==> config.mk <==
export PLATFORM = asap7
export DESIGN_NAME = alu_cmd_sequencer
export DESIGN_NICKNAME = d
export VERILOG_FILES = /design/src/rtl/alu_seq_pkg.sv /design/src/rtl/alu_cmd_fifo.sv /design/src/rtl/alu_cmd_sequencer.sv
export SDC_FILE = /design/constraint.sdc
export NUM_CORES = 1
export LEC_CHECK = 0
export BUFFER_PORTS_ARGS = -buffer_cell BUFx4_ASAP7_75t_R
export CORE_MARGIN = 1.5
export CORE_UTILIZATION = 60
export CORNER = TC
export CTS_CLUSTER_DIAMETER = 40
export DETAILED_ROUTE_END_ITERATION = 8
export GPL_TIMING_DRIVEN = 0
export PLACE_DENSITY_LB_ADDON = 0.05
export SLEW_MARGIN = 0
export SYNTH_ARGS = -nofsm -noshare
export SYNTH_HDL_FRONTEND = slang
export SYNTH_HIERARCHICAL = 1
export SYNTH_MINIMUM_KEEP_SIZE = 0
export SYNTH_SLANG_ARGS = --single-unit
==> constraint.sdc <==
# times in ps, capacitances in fF
create_clock -name clk -period 820 [get_ports clk]
set_clock_uncertainty 20 [all_clocks]
set_input_delay 123 -clock clk [delete_from_list [all_inputs] [get_ports clk]]
set_output_delay 123 -clock clk [all_outputs]
set_load 2 [all_outputs]
==> src/rtl/alu_seq_pkg.sv <==
// Shared definitions for the ALU command sequencer.
//   - seq_state_t : sequencer FSM states
//   - SEL_*       : ALU in_sel codes {persist, load, reset}
//   - DEF_DW/OPW  : default operand and op-select widths
//   - is_onehot   : exact one-hot test for operation selects (up to 32 bits)
package alu_seq_pkg;

  localparam int DEF_DW  = 8;
  localparam int DEF_OPW = 7;

  localparam logic [2:0] SEL_NONE    = 3'b000;
  localparam logic [2:0] SEL_RESET   = 3'b001;
  localparam logic [2:0] SEL_LOAD    = 3'b010;
  localparam logic [2:0] SEL_PERSIST = 3'b100;

  typedef enum logic [1:0] {
    S_IDLE,
    S_ISSUE,
    S_WAIT,
    S_HOLD
  } seq_state_t;

  // Clearing the lowest set bit leaves zero only for a single-bit value.
  function automatic logic is_onehot(input logic [31:0] v);
    return (v != '0) && ((v & (v - 32'd1)) == '0);
  endfunction

endpackage

==> src/rtl/alu_cmd_fifo.sv <==
// Synchronous command FIFO for the ALU sequencer.
// Ports:
//   clk, rst   : clock, asynchronous active-low reset
//   clear      : synchronous empty (pointers and count to 0)
//   push, din  : write request / entry (ignored when full)
//   pop        : read request (ignored when empty)
//   dout       : head entry (valid when !empty)
//   full/empty : status
//   count      : occupancy, 0..DEPTH
module alu_cmd_fifo #(
  parameter int DEPTH = 4,
  parameter int W     = 23
) (
  input  logic                     clk,
  input  logic                     rst,
  input  logic                     clear,
  input  logic                     push,
  input  logic [W-1:0]             din,
  input  logic                     pop,
  output logic [W-1:0]             dout,
  output logic                     full,
  output logic                     empty,
  output logic [$clog2(DEPTH):0]   count
);

  localparam int AW = $clog2(DEPTH);
  localparam int CW = AW + 1;

  logic [W-1:0]  mem [DEPTH];
  logic [AW-1:0] wr_ptr;
  logic [AW-1:0] rd_ptr;
  logic          do_push;
  logic          do_pop;

  assign full    = (count == CW'(DEPTH));
  assign empty   = (count == '0);
  assign do_push = push && !full;
  assign do_pop  = pop && !empty;
  assign dout    = mem[rd_ptr];

  always_ff @(posedge clk) begin
    if (do_push && !clear) begin
      mem[wr_ptr] <= din;
    end
  end

  // DEPTH is a power of two, so pointers wrap by plain overflow.
  always_ff @(posedge clk or negedge rst) begin
    if (!rst) begin
      wr_ptr <= '0;
      rd_ptr <= '0;
      count  <= '0;
    end else if (clear) begin
      wr_ptr <= '0;
      rd_ptr <= '0;
      count  <= '0;
    end else begin
      if (do_push) wr_ptr <= wr_ptr + 1'b1;
      if (do_pop)  rd_ptr <= rd_ptr + 1'b1;
      case ({do_push, do_pop})
        2'b10:   count <= count + 1'b1;
        2'b01:   count <= count - 1'b1;
        default: count <= count;
      endcase
    end
  end

endmodule

==> src/rtl/alu_cmd_sequencer.sv <==
// Issue stage for the 8-bit ALU: queues commands, drives the ALU with
// load / persist / reset codes, captures the result after a settle time and
// hands it downstream.
// Ports:
//   clk, rst                 : clock, asynchronous active-low reset
//   cmd_valid/cmd_ready      : command handshake (ready = FIFO not full)
//   cmd_num1/num2/op         : operands and one-hot operation
//   cmd_err                  : pulse, the cycle after a non-one-hot command
//   flush                    : synchronous abort/clear, highest priority
//   q_count                  : FIFO occupancy
//   alu_on/in_sel/num*/out_sel : ALU drive, alu_out : ALU result
//   res_valid/res_ready      : result handshake, res_data/res_op : result
module alu_cmd_sequencer
  import alu_seq_pkg::*;
#(
  parameter int DEPTH       = 4,
  parameter int WAIT_CYCLES = 2,
  parameter int DW          = DEF_DW,
  parameter int OPW         = DEF_OPW
) (
  input  logic                   clk,
  input  logic                   rst,
  input  logic                   cmd_valid,
  output logic                   cmd_ready,
  input  logic [DW-1:0]          cmd_num1,
  input  logic [DW-1:0]          cmd_num2,
  input  logic [OPW-1:0]         cmd_op,
  output logic                   cmd_err,
  input  logic                   flush,
  output logic [$clog2(DEPTH):0] q_count,
  output logic                   alu_on,
  output logic [2:0]             alu_in_sel,
  output logic [DW-1:0]          alu_num1,
  output logic [DW-1:0]          alu_num2,
  output logic [OPW-1:0]         alu_out_sel,
  input  logic [DW-1:0]          alu_out,
  output logic                   res_valid,
  input  logic                   res_ready,
  output logic [DW-1:0]          res_data,
  output logic [OPW-1:0]         res_op
);

  localparam int EW   = 2 * DW + OPW;
  localparam int CNTW = $clog2(WAIT_CYCLES + 1);

  seq_state_t      state;
  seq_state_t      state_nx;

  logic            fifo_full;
  logic            fifo_empty;
  logic            fifo_push;
  logic            fifo_pop;
  logic [EW-1:0]   fifo_head;

  logic            accept;
  logic            op_ok;
  logic            wait_done;
  logic            res_take;
  logic            clr_pulse;
  logic [CNTW-1:0] cnt;

  logic [DW-1:0]   op_num1;
  logic [DW-1:0]   op_num2;
  logic [OPW-1:0]  op_sel;

  // rst gating keeps cmd_ready low while reset is held.
  assign cmd_ready = rst && !fifo_full && !flush;
  assign accept    = cmd_valid && cmd_ready;
  assign op_ok     = is_onehot(32'(cmd_op));
  assign fifo_push = accept && op_ok;
  assign wait_done = (cnt == CNTW'(WAIT_CYCLES - 1));
  assign res_take  = res_valid && res_ready;

  assign alu_num1    = op_num1;
  assign alu_num2    = op_num2;
  assign alu_out_sel = op_sel;

  alu_cmd_fifo #(
    .DEPTH (DEPTH),
    .W     (EW)
  ) u_fifo (
    .clk   (clk),
    .rst   (rst),
    .clear (flush),
    .push  (fifo_push),
    .din   ({cmd_num1, cmd_num2, cmd_op}),
    .pop   (fifo_pop),
    .dout  (fifo_head),
    .full  (fifo_full),
    .empty (fifo_empty),
    .count (q_count)
  );

  always_comb begin
    fifo_pop = 1'b0;
    if (!flush && !fifo_empty) begin
      case (state)
        S_IDLE:  fifo_pop = 1'b1;
        S_HOLD:  fifo_pop = res_take;
        default: fifo_pop = 1'b0;
      endcase
    end
  end

  always_ff @(posedge clk or negedge rst) begin
    if (!rst) begin
      state <= S_IDLE;
    end else begin
      state <= state_nx;
    end
  end

  always_comb begin
    state_nx = state;
    if (flush) begin
      state_nx = S_IDLE;
    end else begin
      case (state)
        S_IDLE:  if (!fifo_empty) state_nx = S_ISSUE;
        S_ISSUE: state_nx = S_WAIT;
        S_WAIT:  if (wait_done) state_nx = S_HOLD;
        S_HOLD:  if (res_take) state_nx = fifo_empty ? S_IDLE : S_ISSUE;
        default: state_nx = S_IDLE;
      endcase
    end
  end

  // The post-flush ALU reset cycle runs while the FSM already sits in IDLE.
  always_comb begin
    alu_on     = 1'b0;
    alu_in_sel = SEL_NONE;
    if (clr_pulse) begin
      alu_on     = 1'b1;
      alu_in_sel = SEL_RESET;
    end else begin
      case (state)
        S_ISSUE: begin
          alu_on     = 1'b1;
          alu_in_sel = SEL_LOAD;
        end
        S_WAIT, S_HOLD: begin
          alu_on     = 1'b1;
          alu_in_sel = SEL_PERSIST;
        end
        default: begin
          alu_on     = 1'b0;
          alu_in_sel = SEL_NONE;
        end
      endcase
    end
  end

  always_ff @(posedge clk or negedge rst) begin
    if (!rst) begin
      cmd_err   <= 1'b0;
      clr_pulse <= 1'b0;
      cnt       <= '0;
      op_num1   <= '0;
      op_num2   <= '0;
      op_sel    <= '0;
      res_valid <= 1'b0;
      res_data  <= '0;
      res_op    <= '0;
    end else begin
      cmd_err   <= accept && !op_ok;
      clr_pulse <= flush;
      if (flush) begin
        cnt       <= '0;
        res_valid <= 1'b0;
      end else begin
        if (fifo_pop) begin
          {op_num1, op_num2, op_sel} <= fifo_head;
        end
        if (state == S_ISSUE) begin
          cnt <= '0;
        end else if (state == S_WAIT) begin
          cnt <= cnt + 1'b1;
        end
        if (state == S_WAIT && wait_done) begin
          res_valid <= 1'b1;
          res_data  <= alu_out;
          res_op    <= op_sel;
        end else if (state == S_HOLD && res_take) begin
          res_valid <= 1'b0;
        end
      end
    end
  end

endmodule
==> summary.txt, run 1 <==
STA
  – Final setup viols: 0
  – Fin crit share: 54.01%
  – Slew @ Worst Pin: ~130 ps
  – Worst slew margin: about three fifths
  – RSZ-0062 raised after global routing: no
  – Minimum clock period after layout: ~440 ps
  – Fmax: around 2.3 GHz
  – Slew Viols, Final: 0
  – Final hold vios: 0
  – Fin Setup TNS: 0 ps
  – Hold slack: between 30 and 40 ps

Floorplanning
  – IO Pins: 84
  – # rows: 47
  – Initial Utilization: about three fifths
  – Area of the die: approximately 260 um2
  – Die height: approximately 16 um
  – Core area: 165.1 um2
  – Chip Width: roughly 16 um

Pwr
  – Switching power share of the total: approximately a quarter
  – Pwr/cell area: just over 4000 nW/um2
  – Clock power share: between 40% and 50%
  – Logic gate share of total power: between 10% and 20%
  – Leak pwr: ~120 nW
  – Peak VDD IR: ~1.3 mV
  – Sequential Power Share: 41.2%
  – Cell-internal power: about 0.00039 W
  – Sw Pwr: between 0.0001 and 0.00015 W
  – Power Total: about 0.0005 W

Worst setup path
  – WP data required: 677 ps
  – R2R Path Start: u_fifo/count[0]
  – Worst R2R Path Depth: 11
  – CP arrival: between 200 and 300 ps
  – Startpoint types: flip-flop
  – FF-to-FF End: u_fifo/mem[2][13]
  – Worst R2R Setup Slack: approximately 420 ps
  – CP Capture Type: output pin
  – Crit Path Category: reg -> out
  – Crit Path Max Fanout: 7

CTS
  – CTS root buffer: BUFx4
  – CTS tree: done
  – H-Tree Depth: 4
  – Cts hold-fix bufs: 0
  – Clock tree buffer depth: 2
  – Post_cts resized: 0
  – CTS buffer count: 17
  – Worst-path clk slew: ~15 ps
  – Num Clock Sinks: 144
  – Post-CTS setup buffer count: 0
  – Later-pin clock latency in the skew report: approximately 84 ps

Synthesis
  – XOR/XNOR Fraction of Synth Area: less than 1%
  – Cell variety after synth: 37
  – Seq/Total Area, Yosys: a little under half
  – Post-synth ARST share: between 30% and 40%
  – Compound-Gate Fraction of Synth Area: between 20% and 30%
  – Adder-Cell Fraction of Synth Area: 0.1286%
  – Largest family of logic cells by synthesized area: compound AO/OA/AOI/OAI gates
  – Simple-gate share of the synthesized area: roughly 18%
  – Most used DFF post-synth: DFFHQNx1
  – Synthesized cell area: 102.0 um2
  – Ys Warns: 33
  – Avg Cell Area, Syn: between 0.1 and 0.15 um2
  – Post-Syn Instances: roughly 780
  – #FFs+latches synth: roughly 140

Route
  – DRC violations left: 0
  – DR iter-0 viols: 144
  – Vias per cell: approximately 7
  – DR vias: 7259
  – ANT nets after route: 0
  – Total wire length: about 2100 um
  – TritonRoute pass-1 iters: 4
  – DR WL/cell: ~2 um

Final layout
  – Diode count: 0
  – Final net count: about 1000
  – Final instance area: approximately 120 um2
  – Area grow syn2layout: 19.08%
  – Share of cells above drive strength 1: between 30% and 40%

Global route
  – Gr usage total: 10.06%
  – Remaining global-route overflow: 0
  – Vias in the first global route: approximately 6800
  – Global-route wire length before repair: about 3400 um
  – Largest net degree at the start of global routing: 54

Placement
  – Port buffer count: between 80 and 90
  – RePlAce Congestion: 0.5787
  – HPWL after DPL: about 1600 um
  – Placed Area: approximately 120 um2

Run
  – Number of max-cap violations: 0

Hold path
  – Hold crit path type: in -> async

Outcome
  – Outcome: finished, final reports clean
-- cells by family after synthesis --
| logic type | Yosys count |
|---|---|
| DFF | 144 |
| AOI/OAI and AO/OA | 243 |
| buffers and inverters | 185 |
| adders and majority gates | 1 |
| other | 2 |
| and+or+nand+nor | 203 |
| xor gates and xnor gates | 5 |
-- worst max-delay path by stage --
stage                          from                 to  slack (ps)  depth (start not counted)
global placement          cmd_op[1]  u_fifo/mem[2][14]         353                          9
detailed placement        cmd_op[1]  u_fifo/mem[2][12]         351                          9
CTS                 u_fifo/count[0]          cmd_ready         376                          6
global route        u_fifo/count[0]          cmd_ready         362                          6
finish              u_fifo/count[0]          cmd_ready         377                          6
floorplan                 cmd_op[4]  u_fifo/mem[0][10]         413                          9
-- cells in the final DEF, fill, tap and decap left out, types with 2 or more instances in the layout --
cell,instances
TIEHIx1,52
DFFHQNx1,92
NAND2x1,56
BUFx2,28
OR3x1,32
BUFx6f,13
OA211x2,27
NOR2x1,30
INVx3,2
OA21x2,58
BUFx4f,5
NOR2x2,2
AND2x4,5
INVx2,3
AO21x2,41
AO21x1,84
AND2x2,9
BUFx4,84
AOI21x1,26
AND3x1,55
OR5x1,2
BUFx10,19
BUFx24,3
OAI21x1,4
DFFASRHQNx1,52
XNOR2x2,4
OR2x2,3
NAND2x2,4
BUFx3,12
INVx1,129
-- state kept, by name (all words and copies together), names as in the netlist, 3 cells and up --
register	cells
u_fifo/mem	92
alu_num1	8
alu_num2	8
res_data	8
alu_out_sel	7
res_op	7
u_fifo/count	3
-- layout make-up --
| type | count | area (um2) |
|---|---|---|
| fill | 883 | 43.65 |
| tap | 94 | 2.741 |
| clock buffer | 27 | 5.715 |
| sequential | 144 | 46.54 |
| inverter | 130 | 5.730 |
| multi-input combinational | 452 | 44.26 |
| timing repair buffer | 83 | 8.471 |
| clock inverter | 5 | 0.3499 |
| tie | 52 | 2.274 |
| buffer | 55 | 5.409 |
-- cells in the mapped netlist, types with 2 or more instances --
library cell | instances | area, um2
AND2x2 | 9 | 0.7873
AND2x4 | 5 | 0.7290
AND3x1 | 55 | 4.811
AO21x1 | 84 | 7.348
AO21x2 | 41 | 4.184
AOI21x1 | 26 | 3.033
BUFx2 | 27 | 1.968
BUFx3 | 12 | 1.050
BUFx4f | 2 | 0.2333
BUFx6f | 13 | 1.895
DFFASRHQNx1 | 52 | 19.71
DFFHQNx1 | 92 | 26.83
INVx1 | 127 | 5.555
INVx2 | 3 | 0.1750
NAND2x1 | 56 | 4.899
NAND2x2 | 4 | 0.5832
NOR2x1 | 30 | 2.624
NOR2x2 | 2 | 0.2916
OA211x2 | 27 | 3.149
OA21x2 | 58 | 5.919
OAI21x1 | 4 | 0.4666
OR2x2 | 3 | 0.2624
OR3x1 | 32 | 2.799
OR5x1 | 2 | 0.2333
TIEHIx1 | 2 | 0.08748
XNOR2x2 | 4 | 0.6415
-- per-layer routing --
metal	wire, um	GRT usage (%)	up-vias	part of all wire [%]
M1	-	-	2798	-
M2	778	22.90	3921	36
M3	1062	20.23	483	50
M4	241	2.982	57	11
M5	56	2.867	0	2.6
M6	0	0	0	0
M7	0	0	-	0
-- power groups by stage --
stage / clock (W) / combinational (W) / sequential (W)
after CTS: 0.000229 / 0.0000681 / 0.000209
final: 0.000229 / 0.0000681 / 0.000208
after floorplan: 0 / 0.0000428 / 0.000213
after global placement: 0 / 0.0000670 / 0.000213
after detailed placement: 0 / 0.0000679 / 0.000214
after global routing: 0.000236 / 0.0000712 / 0.000209
-- per-stage QoR --
| stage | utilization, % | std cells | setup WS, ps |
|---|---|---|---|
| after detailed placement | 69.89 | 1010 | 351.3 |
| after floorplan | - | 833 | 413.3 |
| after global routing | 73.57 | 1042 | 362.3 |
| final | 73.57 | 1042 | 377.1 |
| after CTS | 73.57 | 1042 | 376.4 |
| after global placement | 69.89 | 1010 | 353.3 |
-- critical path: stages (launching register included) --
cell and delay, ps:
DFFASRHQNx1 87, NAND2x2 32, NOR2x1 14, INVx1 10, AND3x1 24, BUFx2 22, BUFx4 26
Power figures use the tool's default switching activity.
==> run 2, diff against run 1 <==
CORE_UTILIZATION = 54   (was 60)
clock period = 370 ps   (was 820 ps; I/O delays follow)
==> run 2 against run 1 <==
Against the previous run:
- routed wire length rose by 6.5%
- power rose by 120%
- register-to-register slack got worse by 410 ps
- clock-buffer cell count fell by 3
- sequential power rose by 120%
- worst hold slack got worse by 34 ps
- critical path type is now reg -> reg
==> summary.txt, run 2 (synthesized netlist as in run 1, its figures left out) <==
Placement
  – Port buffer count: 83
  – HPWL after DPL: ~1600 um
  – Cells after DPL: around 1000
  – Placed Area: roughly 120 um2
  – RePlAce Congestion: around 0.57

STA
  – Fin crit share: between 90% and 100%
  – Hold slack: between 5 and 6 ps
  – Worst slew margin: a little over a quarter
  – Slew Viols, Final: 0
  – Final setup viols: 0
  – Fmax: 2.749 GHz
  – Slew @ Worst Pin: approximately 230 ps
  – Minimum clock period after layout: around 360 ps
  – Final hold vios: 0

Final layout
  – Final instance area: ~130 um2
  – Share of cells above drive strength 1: about two fifths
  – Finished Core Util: approximately 69%
  – Layout Cells excl Fill: 1116
  – Top reg by flops: u_fifo/mem
  – Layout fillers: a little under 1000
  – Max reg flops: slightly above 90
  – Diode count: 0
  – Most frequent cells in the layout: INVx1 (126), DFFHQNx1 (92), AO21x1 (84), BUFx4 (84), BUFx2 (80)
  – Commonest non-fill, non-tap cell in the layout: INVx1
  – Final net count: roughly 1000
  – Area grow syn2layout: 24.89%

Pwr
  – Peak VDD IR: between 3 and 4 mV
  – Pwr/cell area: 8844 nW/um2
  – Clock power share: 44.7%
  – Sequential Power Share: approximately two fifths
  – Logic gate share of total power: between 10 and 15%
  – Leak pwr: ~130 nW
  – Power Total: between 0.001 and 0.0015 W
  – Cell-internal power: about 0.00085 W
  – Switching power share of the total: ~25%
  – Sw Pwr: 0.0002798 W

Floorplanning
  – # rows: 50
  – Chip Width: approximately 17 um
  – Initial Utilization: 55.10%
  – Core area: 185.2 um2
  – Die height: around 17 um
  – Area of the die: between 200 and 300 um2
  – IO Pins: 84

Global route
  – Gr usage total: about a tenth
  – Remaining global-route overflow: 0
  – Vias in the first global route: approximately 7100
  – Largest net degree at the start of global routing: 53
  – Global-route wire length before repair: approximately 3600 um

Route
  – DRC violations left: 0
  – DR iter-0 viols: ~170
  – DR WL/cell: 2.040 um
  – ANT nets after route: 0
  – Total wire length: 2277 um
  – DR vias: ~7500
  – TritonRoute pass-1 iters: 4
  – Vias per cell: approximately 6.7

Worst setup path
  – CP Capture Type: flip-flop
  – Worst path buffer plus inverter count: 5
  – Crit Path Max Fanout: 10
  – Top delay family on crit path: buffers and inverters
  – Worst R2R Path Depth: 12
  – CP cell instances: BUFx6f > BUFx3 > AND3x1 > BUFx6f > NOR2x2 > NAND2x2 > BUFx6f > INVx2 > OR2x2 > AO21x1 > XNOR2x2 > AND2x2
  – Crit Path Category: reg -> reg
  – R2R Path Start: u_fifo/count[2]
  – Startpoint types: flip-flop
  – Cell mode on critical path: BUFx6f
  – FF-to-FF End: u_fifo/count[0]
  – CP arrival: roughly 410 ps
  – Max incr delay on CP: between 60 and 70 ps
  – Worst R2R Setup Slack: 6 ps
  – Slowest CP cell: DFFASRHQNx1
  – WP data required: just over 400 ps

Hold path
  – Hold path start: cmd_op[3]
  – Hold crit path type: in -> reg
  – Hold Path End: u_fifo/mem[0][3]
  – Hold path depth: 3

CTS
  – Clock tree buffer depth: 2
  – CTS tree: done
  – CTS buffer count: 17
  – Worst-path clk slew: around 15 ps
  – Num Clock Sinks: roughly 140
  – Later-pin clock latency in the skew report: 86 ps
  – H-Tree Depth: 4
  – CTS root buffer: BUFx4

Run
  – Number of max-cap violations: 0

Outcome
  – Outcome: finished, final reports clean
-- run 2: metrics by stage --
step / setup slack, ps / setup TNS (ps)
CTS: -1.410 / -1.410
global placement: -29.96 / -1625
detailed placement: -35.19 / -2053
global route: -0.2345 / -0.2345
floorplan: 0.9473 / 0
finish: 6.243 / 0
-- run 2: worst max path at each step --
stage	from	end	cells after the start
finish	u_fifo/count[2]	u_fifo/count[0]	12
global route	u_fifo/count[2]	u_fifo/count[0]	12
CTS	u_fifo/count[1]	u_fifo/rd_ptr[1]	11
detailed placement	rst	u_fifo/mem[2][21]	9
global placement	u_fifo/count[0]	u_fifo/mem[2][14]	11
floorplan	u_fifo/count[0]	u_fifo/mem[0][10]	12
-- run 2: layer usage --
metal  up-vias  global-route usage [%]  routed length [um]
M1        2935                       -                   -
M2        4010                   22.17                 846
M3         446                   21.06                1156
M4          59                   2.784                 221
M5           0                   2.175                  51
M6           0                       0                   0
M7           -                       0                   0
-- run 2: final cells by class --
class / instances / area [um2] / area share, %
sequential: 144 / 46.54 / 36.52
tap: 100 / 2.916 / 2.288
clock buffer: 24 / 5.278 / 4.142
buffer: 52 / 5.599 / 4.394
multi-input combinational: 452 / 44.40 / 34.84
inverter: 130 / 5.759 / 4.519
tie: 52 / 2.274 / 1.785
clock inverter: 8 / 0.7290 / 0.5721
timing repair buffer: 154 / 13.94 / 10.94
-- run 2: timing repair --
action,CTS,global route
resized for setup,4,9
pin swaps,2,5
cloned,0,1
hold buffers,53,4
endpoints found under the setup margin,89,74
setup buffers,8,5
endpoints found under the hold margin,135,6
-- run 2: worst min-delay path, stage by stage --
cell,delay (ps)
BUFx2,15
BUFx4,28
AO21x1,22
-- run 2: power by group through the flow --
stage	registers, W	logic, W	clock network, W
finish	0.000461	0.000162	0.000504
global placement	0.000473	0.000149	0
CTS	0.000462	0.000161	0.000507
global route	0.000462	0.000169	0.000522
detailed placement	0.000474	0.000151	0
floorplan	0.000472	0.0000947	0
==> run 3, diff against run 2 <==
CELL_PAD_IN_SITES_DETAIL_PLACEMENT = 0   (was not set)
CELL_PAD_IN_SITES_GLOBAL_PLACEMENT = 1   (was not set)
CORE_UTILIZATION = 43   (was 54)
==> run 3 against run 2 <==
Against the previous run:
- sequential power about the same
- worst setup slack gained 7.1 ps
- non-clock buffer count up 5
- clock power decreased by 13%
- die area up 21%
- critical path depth is 1 lower
- sequential share of layout area barely moved
- critical path type unchanged
- critical endpoint unchanged
- largest power group is now sequential cells
==> summary.txt, run 3 (synthesized netlist as in run 1, its figures left out) <==
Pwr
  – Power Total: roughly 0.0011 W
  – Leak pwr: 127.5 nW
  – Peak VDD IR: around 2.6 mV
  – Pwr/cell area: 8305 nW/um2

Route
  – TritonRoute pass-1 iters: 4
  – Wire length on M2: between 900 and 1000 um
  – Total wire length: around 2400 um
  – DR iter-0 viols: 100
  – ANT nets after route: 0
  – Vias per cell: approximately 6.6
  – M3 wire length: roughly 1200 um
  – DR vias: approximately 7500
  – M4 wire len: roughly 170 um
  – DRC violations left: 0
  – DR WL/cell: 2.092 um

Hold path
  – Hold Path End: u_fifo/mem[0][0]
  – Hold path start: cmd_op[0]
  – Hold path depth: 3
  – Hold crit path type: in -> reg

Final layout
  – Area grow syn2layout: 25.01%
  – Max reg flops: roughly 90
  – Layout fillers: roughly 1300
  – Top reg by flops: u_fifo/mem
  – Diode count: 0
  – Layout Cells excl Fill: about 1100
  – Final instance area: ~130 um2
  – Final net count: about 1000
  – Commonest non-fill, non-tap cell in the layout: INVx1
  – Share of cells above drive strength 1: 39.86%
  – Most frequent cells in the layout: INVx1 (125), DFFHQNx1 (92), BUFx4 (85), AO21x1 (84), BUFx2 (81)

CTS
  – CTS buffer count: 17
  – Worst-path clk slew: 17 ps
  – CTS tree: done
  – Later-pin clock latency in the skew report: ~85 ps
  – CTS root buffer: BUFx4
  – Clock tree buffer depth: 2
  – H-Tree Depth: 4
  – Num Clock Sinks: about 140

Worst setup path
  – Startpoint types: flip-flop
  – CP Capture Type: flip-flop
  – Crit Path Category: reg -> reg
  – Max incr delay on CP: 71 ps
  – Worst R2R Path Depth: 11
  – Slowest CP cell: DFFASRHQNx1
  – CP cell instances: BUFx3 > AND3x1 > BUFx3 > NOR2x2 > NAND2x2 > BUFx6f > INVx2 > OR2x2 > AO21x1 > XNOR2x2 > AND2x2
  – R2R Path Start: u_fifo/count[1]
  – FF-to-FF End: u_fifo/count[0]
  – Worst R2R Setup Slack: around 13 ps
  – WP data required: between 400 and 500 ps
  – Cell mode on critical path: BUFx3
  – CP arrival: 406 ps
  – Crit Path Max Fanout: 10
  – Top delay family on crit path: simple AND/OR/NAND/NOR gates
  – Worst path buffer plus inverter count: 4

Placement
  – Placed Area: 116.0 um2
  – HPWL after DPL: about 1700 um
  – Cells after DPL: between 1000 and 1500
  – Port buffer count: between 80 and 90
  – RePlAce Congestion: ~0.55

STA
  – Final hold vios: 0
  – Minimum clock period after layout: between 300 and 400 ps
  – Final setup viols: 0
  – Fin crit share: a little over nine tenths
  – Slew @ Worst Pin: around 230 ps
  – Fmax: ~2.8 GHz
  – RSZ-0062 raised after global routing: no
  – Worst slew margin: a little over a quarter
  – Slew Viols, Final: 0

Floorplanning
  – Initial Utilization: between 40% and 50%
  – IO Pins: 84
  – Core area: about 230 um2
  – # rows: 56
  – Area of the die: about 340 um2
  – Chip Width: about 18 um
  – Die height: about 18 um

Global route
  – Gr usage total: roughly 8.4%
  – Largest net degree at the start of global routing: 53
  – Vias in the first global route: roughly 7100
  – Remaining global-route overflow: 0
  – Global-route wire length before repair: around 3700 um

Outcome
  – Outcome: finished, final reports clean

Run
  – Number of max-cap violations: 0
-- run 3: cell types whose count changed in the layout (fill, tap and decap cells not counted), moves of 2 or more --
cell / change
BUFx3: +5
INVx3: -2
BUFx6f: -2
BUFx24: -3
CKINVDCx6p67: +2
INVx6: -3
INVx5: +8
-- run 3: layout make-up --
cell class              count  area [um2]  share of cell area (%)
repair buffers            157       14.13                   11.08
plain buffers              54       5.540                   4.344
inverters                 130       5.759                   4.515
flip-flops and latches    144       46.54                   36.49
multi-input cells         452       44.35                   34.77
well taps                 112       3.266                   2.561
clock buffers              18       3.572                   2.801
clock inverters            14       2.114                   1.658
tie cells                  52       2.274                   1.783
-- run 3: worst max path at each step --
stage                               start                 to  slack (ps)  depth (start not counted)
after global placement    u_fifo/count[0]  u_fifo/mem[2][13]         -36                         11
after CTS                 u_fifo/count[2]   u_fifo/wr_ptr[1]           1                         12
after global routing      u_fifo/count[1]    u_fifo/count[0]           5                         11
after floorplan           u_fifo/count[0]  u_fifo/mem[0][10]         0.9                         12
after detailed placement        cmd_op[1]  u_fifo/mem[2][13]         -41                          9
final                     u_fifo/count[1]    u_fifo/count[0]          13                         11
-- run 3: power breakdown --
| group | leakage [nW] | internal, W | switching (W) |
|---|---|---|---|
| Sequential | 27.8 | 0.000444 | 0.0000169 |
| Clock | 7.19 | 0.000224 | 0.000213 |
| Combinational | 92.5 | 0.0000920 | 0.0000697 |
-- run 3: what timing repair did --
action | in CTS | in global routing
pin swaps | 2 | 5
resized for setup | 4 | 5
hold buffers | 53 | 4
cloned | 0 | 1
hold endpoints to repair | 133 | 4
setup endpoints to repair | 89 | 59
setup buffers | 10 | 6
-- run 3: per-layer routing --
metal  vias to the layer above  share of wire, %  global-route usage, %
M5                           0               2.5                  2.115
M6                           0                 0                      0
M1                        2944                 -                      -
M2                        4096                41                  19.66
M3                         383                49                  17.17
M4                          65               7.1                  2.065
M7                           -                 0                      0
-- run 3: through the flow --
stage	worst slack [ps]	utilization (%)	TNS (ps)	hold slack (ps)
5_1_grt	4.560	54.81	0	0.9845
2_1_floorplan	0.9473	-	0	14.34
6_report	13.36	54.81	0	4.808
3_5_place_dp	-40.98	49.83	-2244	45.67
4_1_cts	1.028	54.37	0	0.9518
3_3_place_gp	-36.12	49.83	-1931	45.29
-- run 3: worst register-to-register path, stage by stage, from the launching register on --
cell	delay, ps
DFFASRHQNx1	71
BUFx3	27
AND3x1	24
BUFx3	25
NOR2x2	21
NAND2x2	20
BUFx6f	24
INVx2	15
OR2x2	26
AO21x1	22
XNOR2x2	28
AND2x2	19
